--- config.mk ---
export PLATFORM = asap7
export DESIGN_NAME = data_memory_sequencer
export DESIGN_NICKNAME = d
export VERILOG_FILES = /design/src/rtl/data_memory_sequencer.sv
export SDC_FILE = /design/constraint.sdc
export NUM_CORES = 1
export LEC_CHECK = 0
export BUFFER_PORTS_ARGS = -buffer_cell BUFx2_ASAP7_75t_R
export CAP_MARGIN = 40
export CORE_AREA = 1 1 17.1 18.9
export CORNER = BC
export CTS_CLUSTER_DIAMETER = 10
export DETAILED_ROUTE_END_ITERATION = 10
export DIE_AREA = 0 0 18.1 19.9
export GPL_TIMING_DRIVEN = 0
export PLACE_DENSITY = 0.56
export SYNTH_ARGS = -nofsm -noshare
export SYNTH_HDL_FRONTEND = slang
export SYNTH_SLANG_ARGS = --single-unit
--- constraint.sdc ---
# times in ps, capacitances in fF
create_clock -name clk -period 730 [get_ports clk]
set_clock_uncertainty 20 [all_clocks]
set_input_delay 36.5 -clock clk [delete_from_list [all_inputs] [get_ports clk]]
set_output_delay 36.5 -clock clk [all_outputs]
set_load 5 [all_outputs]
--- src/rtl/data_memory_sequencer.sv ---
// Drives data_memory_manager's address-write / read / write strobe sequence for
// 1..MAX_BEATS byte bursts with post-increment addressing, packing load bytes into a word.
module data_memory_sequencer #(
   parameter int ADDR_WIDTH = 10,
   parameter int DATA_WIDTH = 8,
   parameter int MAX_BEATS  = 4,
   localparam int LEN_WIDTH  = $clog2(MAX_BEATS),
   localparam int WORD_WIDTH = MAX_BEATS * DATA_WIDTH
) (
   input  logic                  clk,
   input  logic                  rst,
   input  logic                  in_req,
   input  logic                  in_op,
   input  logic [ADDR_WIDTH-1:0] in_addr,
   input  logic [LEN_WIDTH-1:0]  in_len,
   input  logic [WORD_WIDTH-1:0] in_wdata,
   output logic                  out_busy,
   output logic                  out_done,
   output logic [WORD_WIDTH-1:0] out_rdata,
   output logic [ADDR_WIDTH-1:0] mem_addr,
   output logic                  mem_addr_write_en,
   output logic                  mem_read_en,
   output logic                  mem_write_en,
   output logic [DATA_WIDTH-1:0] mem_wdata,
   input  logic [DATA_WIDTH-1:0] mem_rdata
);

   typedef enum logic [2:0] {IDLE, ADDR, READ, CAPT, WRITE, DONE} state_t;

   state_t                state_q, state_d;
   logic                  op_q, op_d;
   logic [LEN_WIDTH-1:0]  len_q, len_d;
   logic [LEN_WIDTH-1:0]  beat_q, beat_d;
   logic [ADDR_WIDTH-1:0] addr_q, addr_d;
   logic [WORD_WIDTH-1:0] wdata_q, wdata_d;
   logic [WORD_WIDTH-1:0] rdata_q, rdata_d;

   logic                  busy_q, busy_d;
   logic                  done_q, done_d;
   logic [ADDR_WIDTH-1:0] mem_addr_q, mem_addr_d;
   logic                  addr_we_q, addr_we_d;
   logic                  read_en_q, read_en_d;
   logic                  write_en_q, write_en_d;
   logic [DATA_WIDTH-1:0] mem_wdata_q, mem_wdata_d;

   always_comb begin
      state_d = state_q;
      op_d    = op_q;
      len_d   = len_q;
      beat_d  = beat_q;
      addr_d  = addr_q;
      wdata_d = wdata_q;
      rdata_d = rdata_q;

      case (state_q)
         IDLE: begin
            if (in_req) begin
               op_d    = in_op;
               addr_d  = in_addr;
               len_d   = in_len;
               wdata_d = in_wdata;
               beat_d  = '0;
               rdata_d = '0;
               state_d = ADDR;
            end
         end
         ADDR:  state_d = op_q ? WRITE : READ;
         READ:  state_d = CAPT;
         CAPT, WRITE: begin
            if (state_q == CAPT) begin
               for (int i = 0; i < MAX_BEATS; i++) begin
                  if (beat_q == LEN_WIDTH'(i)) begin
                     rdata_d[i*DATA_WIDTH +: DATA_WIDTH] = mem_rdata;
                  end
               end
            end
            // Address wraps naturally at the top of the address space.
            if (beat_q == len_q) begin
               state_d = DONE;
            end else begin
               beat_d  = beat_q + LEN_WIDTH'(1);
               addr_d  = addr_q + ADDR_WIDTH'(1);
               state_d = ADDR;
            end
         end
         DONE:    state_d = IDLE;
         default: state_d = IDLE;
      endcase
   end

   // Outputs are decoded from the next state so they appear registered in the matching cycle.
   always_comb begin
      busy_d      = (state_d != IDLE);
      done_d      = (state_d == DONE);
      addr_we_d   = (state_d == ADDR);
      read_en_d   = (state_d == READ) || (state_d == CAPT);
      write_en_d  = (state_d == WRITE);
      mem_addr_d  = (state_d inside {ADDR, READ, CAPT, WRITE}) ? addr_d : '0;
      mem_wdata_d = '0;
      for (int i = 0; i < MAX_BEATS; i++) begin
         if (state_d == WRITE && beat_d == LEN_WIDTH'(i)) begin
            mem_wdata_d = wdata_d[i*DATA_WIDTH +: DATA_WIDTH];
         end
      end
   end

   always_ff @(posedge clk or posedge rst) begin
      if (rst) begin
         state_q     <= IDLE;
         op_q        <= 1'b0;
         len_q       <= '0;
         beat_q      <= '0;
         addr_q      <= '0;
         wdata_q     <= '0;
         rdata_q     <= '0;
         busy_q      <= 1'b0;
         done_q      <= 1'b0;
         mem_addr_q  <= '0;
         addr_we_q   <= 1'b0;
         read_en_q   <= 1'b0;
         write_en_q  <= 1'b0;
         mem_wdata_q <= '0;
      end else begin
         state_q     <= state_d;
         op_q        <= op_d;
         len_q       <= len_d;
         beat_q      <= beat_d;
         addr_q      <= addr_d;
         wdata_q     <= wdata_d;
         rdata_q     <= rdata_d;
         busy_q      <= busy_d;
         done_q      <= done_d;
         mem_addr_q  <= mem_addr_d;
         addr_we_q   <= addr_we_d;
         read_en_q   <= read_en_d;
         write_en_q  <= write_en_d;
         mem_wdata_q <= mem_wdata_d;
      end
   end

   assign out_busy          = busy_q;
   assign out_done          = done_q;
   assign out_rdata         = rdata_q;
   assign mem_addr          = mem_addr_q;
   assign mem_addr_write_en = addr_we_q;
   assign mem_read_en       = read_en_q;
   assign mem_write_en      = write_en_q;
   assign mem_wdata         = mem_wdata_q;

endmodule

==> results by group, run 1 <==
Run
  – Max-cap viol count: 0

Power and ir drop
  – Pwr Density: 11,500 nW/um2
  – Max VDD drop: 2740 uV
  – Leak pwr: 0.0449 uW
  – Overall Power: 1160 uW

Critical path
  – Crit end category: flop
  – Worst Path Required: 748 ps
  – Critical Path Sink: mem_wdata[1]
  – Reg-to-reg slack, setup: 452 ps
  – CP Launch Type: flop
  – Critical path startpoint: state_q[0]
  – Crit Path Class: flop to flop
  – Critical Path Fanout Max: 10
  – Critical R2R Capture: mem_wdata[1]
  – Arr. time, crit path: 296 ps
  – R2R depth: 8
  – R2r startpoint: state_q[0]

Drt
  – WL final: 1750 um
  – Final ANT Viol Nets: 0
  – Drt wl/cell: 1.83 um
  – Via count: 5,603
  – TritonRoute pass-1 iters: 3
  – Vias per cell: 5.85
  – DRT iter0 DRCs: 156
  – Detailed-route DRC error count: 0

Timing
  – RSZ-0062 raised after global routing: false
  – Slew headroom: 73.5%
  – Final Hold Viols: 0
  – Setup-failing EPs final: 0
  – Final Max Tran Viols: 0
  – Max Clk Rate: 3.60 GHz
  – Post-layout worst setup margin: 452 ps
  – Hold Worst Slack: 3.73 ps
  – Sum Neg Setup Slack: 0 ps
  – Crit path time final: 278 ps
  – Final period utilization: 38.1%
  – Worst-Margin Slew: 84.7 ps

Synth
  – Distinct cells, synth: 36
  – XOR/XNOR Fraction of Synth Area: 0.750%
  – Simple-gate share of the synthesized area: 13.8%
  – Post-synth top area cell: DFFASRHQNx1
  – Synth top area cells: DFFASRHQNx1 56%, AO21x1 8.0%, NOR2x1 5.4%
  – Largest family of logic cells by synthesized area: compound AO/OA/AOI/OAI gates
  – Post-synth top area share: 56.3%
  – Post-Syn Area: 70.0 um2
  – Post-synthesis sequential area ratio: 56.3%
  – Ys flop type: DFFASRHQNx1
  – Seq cells post-synth: 104
  – Post-synthesis compound-gate area fraction: 21.8%
  – Ys Warns: 1
  – Gate Count Post-Synth: 452
  – Synthesized-area fraction occupied by adder cells: 0%
  – Mean Syn Cell Area: 0.155 um2
  – Post-synth ARST share: 100%

Final layout
  – Most frequent cells in the layout: 264 x BUFx2, 104 x DFFASRHQNx1, 104 x TIEHIx1, 73 x INVx1, 64 x AO21x1
  – Area growth from synthesis to layout: 43.1%
  – Nets: 877
  – Fillers: 1,435
  – Register area: 39.4 um2
  – Most common cell after layout, fill and taps aside: BUFx2
  – Fin util: 35.0%
  – Area of the multi-input gates: 25.4 um2
  – Share of layout cells above drive strength 1: 43.3%
  – Number of diodes: 0

Placement
  – RD Place Congestion: 0.538
  – Half-perimeter wire length after placement: 1270 um
  – Dpl ws: 456 ps
  – Port bufs: 110

Floorplanning
  – Full die area: 360 um2
  – Starting density of the core: 24.5%
  – Io pins: 111
  – Die Ht: 19.9 um
  – Core ar.: 286 um2
  – Die width: 18.1 um
  – Core Rows: 66

Min path
  – Min-Delay Startpoint: mem_rdata[2]
  – Worst Hold Class: input port to flop
  – Worst hold stages: 4

Clock network
  – CTS clk-pin slew, worst paths: 24 ps
  – TritonCTS Sinks: 104
  – Total CTS buffers: 9
  – Post-CTS sizing: 0
  – Clk Latency, worst-skew pair: 51 ps
  – Clk buf depth: 2
  – H-tree Lvls: 3
  – CTS tree: done
  – Post-CTS setup buffer count: 0
  – Clock root buffer: BUFx4

Global routing
  – Number of global-route vias before repair: 5,333
  – GRT overflow: 0
  – Total track usage: 5.98%
  – Largest net degree at the start of global routing: 34
  – First-pass GRT wire length: 2710 um

Status
  – Outcome: finished clean
## area by class of cell
class                           count  share of cell area (%)
Buffer                             21                    1.78
Inverter                           75                    3.31
Multi-Input combinational cell    251                    25.4
Clock buffer                       11                    1.27
Tap cell                          132                    3.84
Timing Repair Buffer              255                    19.3
Clock inverter                      5                    1.18
Sequential cell                   104                    39.4
Tie cell                          104                    4.54
## layer usage
layer	routed length (um)	vias up	global-route usage [%]
M6	0	0	0
M5	77	2	2.06
M4	133	76	1.86
M3	871	304	12.3
M2	667	3072	12.9
M1	-	2149	-
M7	0	-	0
## sequential cells by signal, indices dropped and copies added (netlist names)
| signal | count |
|---|---|
| mem_write_en | 1 |
| out_done | 1 |
| mem_addr_write_en | 1 |
| beat_q | 2 |
| state_q | 3 |
| addr_q | 10 |
| len_q | 2 |
| wdata_q | 32 |
| mem_addr | 10 |
| out_busy | 1 |
| mem_wdata | 8 |
| op_q | 1 |
| out_rdata | 32 |
## cell families (layout without fill, tap and decap cells)
logic type	count (synthesis)	after routing
xor+xnor	3	3
simple gates	104	104
compound gates	144	144
buf+inv	96	367
other cells	1	104
flops	104	104
## power breakdown
group	internal, uW	total [uW]	switching, uW
Clock	48.5	128	79.9
Sequential	345	397	52.1
Combinational	287	630	343
## synthesized netlist by cell type, types with 4 or more instances
cell         number
NOR2x1           43
BUFx3             6
OA21x2           23
OAI21x1           4
AO221x1          10
AND3x1            6
NAND2x1          11
AO32x1           22
AO22x1           11
AO21x1           64
DFFASRHQNx1     104
INVx1            74
AND2x2           25
BUFx2            12
## per-stage QoR
step           instances  instance area, um2
3_3_place_gp         797                86.3
4_1_cts              948                99.4
6_report             958                 100
2_1_floorplan        555                74.5
3_5_place_dp         800                87.3
5_1_grt              958                 100
## timing repair
item | CTS | global route
endpoints found under the hold margin | 103 | 12
endpoints found under the setup margin | 0 | 0
hold buffers | 132 | 10
## critical path, stage by stage, from the launching register on
cell and delay, ps:
DFFASRHQNx1 59, NOR2x1 26, NAND2x1 23, BUFx4f 23, AND3x1 21, OA21x2 23
BUFx2 26, AO22x1 23, OA21x2 16
## how the worst min path moves through the flow
| stage | end |
|---|---|
| after detailed placement | out_rdata[18] |
| final | out_rdata[10] |
| after CTS | wdata_q[11] |
| after global routing | out_rdata[10] |
| after floorplan | wdata_q[0] |
| after global placement | out_rdata[19] |
No activity file was read; power rests on OpenSTA's default activity.
==> run 2: changes to the inputs <==
- clock period: 730 -> 270 ps (I/O delays scaled with it)
==> run 2 against run 1 <==
  * Worst setup slack worse by 440 ps
  * Design area is 7.1% higher
  * Clock power rose to 2.7 times the previous value
  * Worst hold slack got worse by 1.2 ps
  * Combinational power grew to 3.0 times the previous value
  * Wire length increased by 4.9%
==> results by group, run 2 (synthesis gave the netlist of run 1 again) <==
Global routing
  – GRT overflow: 0
  – Total track usage: 6.12%
  – Number of global-route vias before repair: 5,505
  – Largest net degree at the start of global routing: 34
  – First-pass GRT wire length: 2780 um

Timing
  – RSZ-0062 raised after global routing: false
  – Final Max Tran Viols: 0
  – Final period utilization: 96.9%
  – Setup-failing EPs final: 0
  – Worst-Margin Slew: 66.6 ps
  – Final Hold Viols: 0
  – Post-layout worst setup margin: 8.36 ps
  – Slew headroom: 79.2%
  – Crit path time final: 262 ps
  – Max Clk Rate: 3.82 GHz
  – Sum Neg Setup Slack: 0 ps

Drt
  – Via count: 5,983
  – DRT iter0 DRCs: 156
  – TritonRoute pass-1 iters: 3
  – Detailed-route DRC error count: 0
  – Highest routed layer: M5
  – DRT M2 WL: 699 um
  – Routed M3 length: 926 um
  – WL final: 1840 um
  – Vias per cell: 5.69
  – Drt wl/cell: 1.75 um
  – Final ANT Viol Nets: 0
  – Routed wl M4: 122 um

Clock network
  – Clk buf depth: 2
  – CTS clk-pin slew, worst paths: 23 ps
  – Total CTS buffers: 9
  – Clk Latency, worst-skew pair: 51 ps
  – H-tree Lvls: 3
  – Clock root buffer: BUFx4
  – TritonCTS Sinks: 104
  – CTS tree: done

Power and ir drop
  – Pwr Density: 30,500 nW/um2
  – Leak pwr: 0.0496 uW
  – Max VDD drop: 7500 uV

Final layout
  – Final Non-Filler Cells: 1,051
  – Number of diodes: 0
  – Area growth from synthesis to layout: 53.3%
  – Fin util: 37.5%
  – Fillers: 1,467
  – Most common cell after layout, fill and taps aside: BUFx2
  – Nets: 970
  – Share of layout cells above drive strength 1: 49.6%
  – Most frequent cells in the layout: 350 x BUFx2, 104 x DFFASRHQNx1, 104 x TIEHIx1, 73 x INVx1, 63 x AO21x1
  – Post-route cell area: 107 um2

Critical path
  – R2r startpoint: beat_q[0]
  – R2R depth: 8
  – Worst Path Required: 299 ps
  – Arr. time, crit path: 290 ps
  – Crit end category: flop
  – Crit Path Class: flop to flop
  – Critical R2R Capture: mem_addr[8]
  – Critical Path Fanout Max: 6
  – CP Launch Type: flop
  – Reg-to-reg slack, setup: 8 ps

Floorplanning
  – Starting density of the core: 24.5%
  – Die Ht: 19.9 um
  – Full die area: 360 um2
  – Core ar.: 286 um2
  – Die width: 18.1 um
  – Io pins: 111
  – Core Rows: 66

Placement
  – DP Area: 87.3 um2
  – Dpl ws: -4.38 ps
  – RD Place Congestion: 0.538
  – Placed Instances: 800
  – Port bufs: 110
  – Half-perimeter wire length after placement: 1270 um

Min path
  – Worst hold stages: 6
  – Min-Delay Startpoint: in_wdata[8]
  – Worst Hold Class: input port to flop
  – Hold Path Sink: wdata_q[8]

Status
  – Outcome: finished clean

Run
  – Max-cap viol count: 0
## run 2: cell types whose count changed in the layout (fill, tap and decap cells not counted), sizes merged
cell	before	now
BUF	287	380
## run 2: cell type report
cell class	instances	area [um2]	area share [%]
tie	104	4.55	4.24
timing repair buffer	348	26.3	24.5
inverter	75	3.31	3.09
multi-input combinational	251	25.6	23.9
buffer	21	1.79	1.67
sequential	104	39.4	36.8
clock inverter	5	1.18	1.10
tap	132	3.85	3.59
clock buffer	11	1.27	1.18
## run 2: worst max-delay path, stage by stage (launching register included)
cell and delay [ps]:
DFFASRHQNx1 45, BUFx6f 17, XNOR2x1 23, AO21x2 28
OR5x1 44, XNOR2x1 19, AO222x2 30, BUFx2 16
AND2x4 14
## run 2: how the worst max path moves through the flow
stage | from | end | slack (ps) | depth (start not counted)
2_1_floorplan | state_q[0] | mem_wdata[4] | 23 | 8
3_3_place_gp | rst | addr_q[4] | -31 | 2
3_5_place_dp | state_q[0] | mem_wdata[4] | -4 | 8
4_1_cts | beat_q[0] | mem_addr[8] | 2 | 7
5_1_grt | state_q[2] | mem_wdata[4] | 3 | 8
6_report | beat_q[0] | mem_addr[8] | 8 | 8
## run 2: metal layers
layer / global-route usage [%] / up-vias
M1: - / 2335
M2: 13.0 / 3258
M3: 12.6 / 310
M4: 1.99 / 80
M5: 2.30 / 0
M6: 0 / 0
M7: 0 / -
## run 2: repair_timing
item                                    CTS  global route
pin swaps                                 1             1
gates resized for setup                   3             3
hold endpoints to repair                175            50
endpoints found under the setup margin    8            15
hold buffers                            165            64
setup buffers                             2             4
## run 2: through the flow
stage / total power [uW] / hold slack, ps
6_report: 3270 / 2.56
5_1_grt: 3390 / 0.0855
4_1_cts: 3230 / -36.1
3_5_place_dp: 2680 / 9.89
3_3_place_gp: 2680 / 9.83
2_1_floorplan: 2350 / -2.56
## run 2: report_power, final
group          switching, uW  total, uW  internal, uW
sequential               131       1060           932
clock                    216        347           131
combinational            976       1860           883
total                   1320       3270          1950
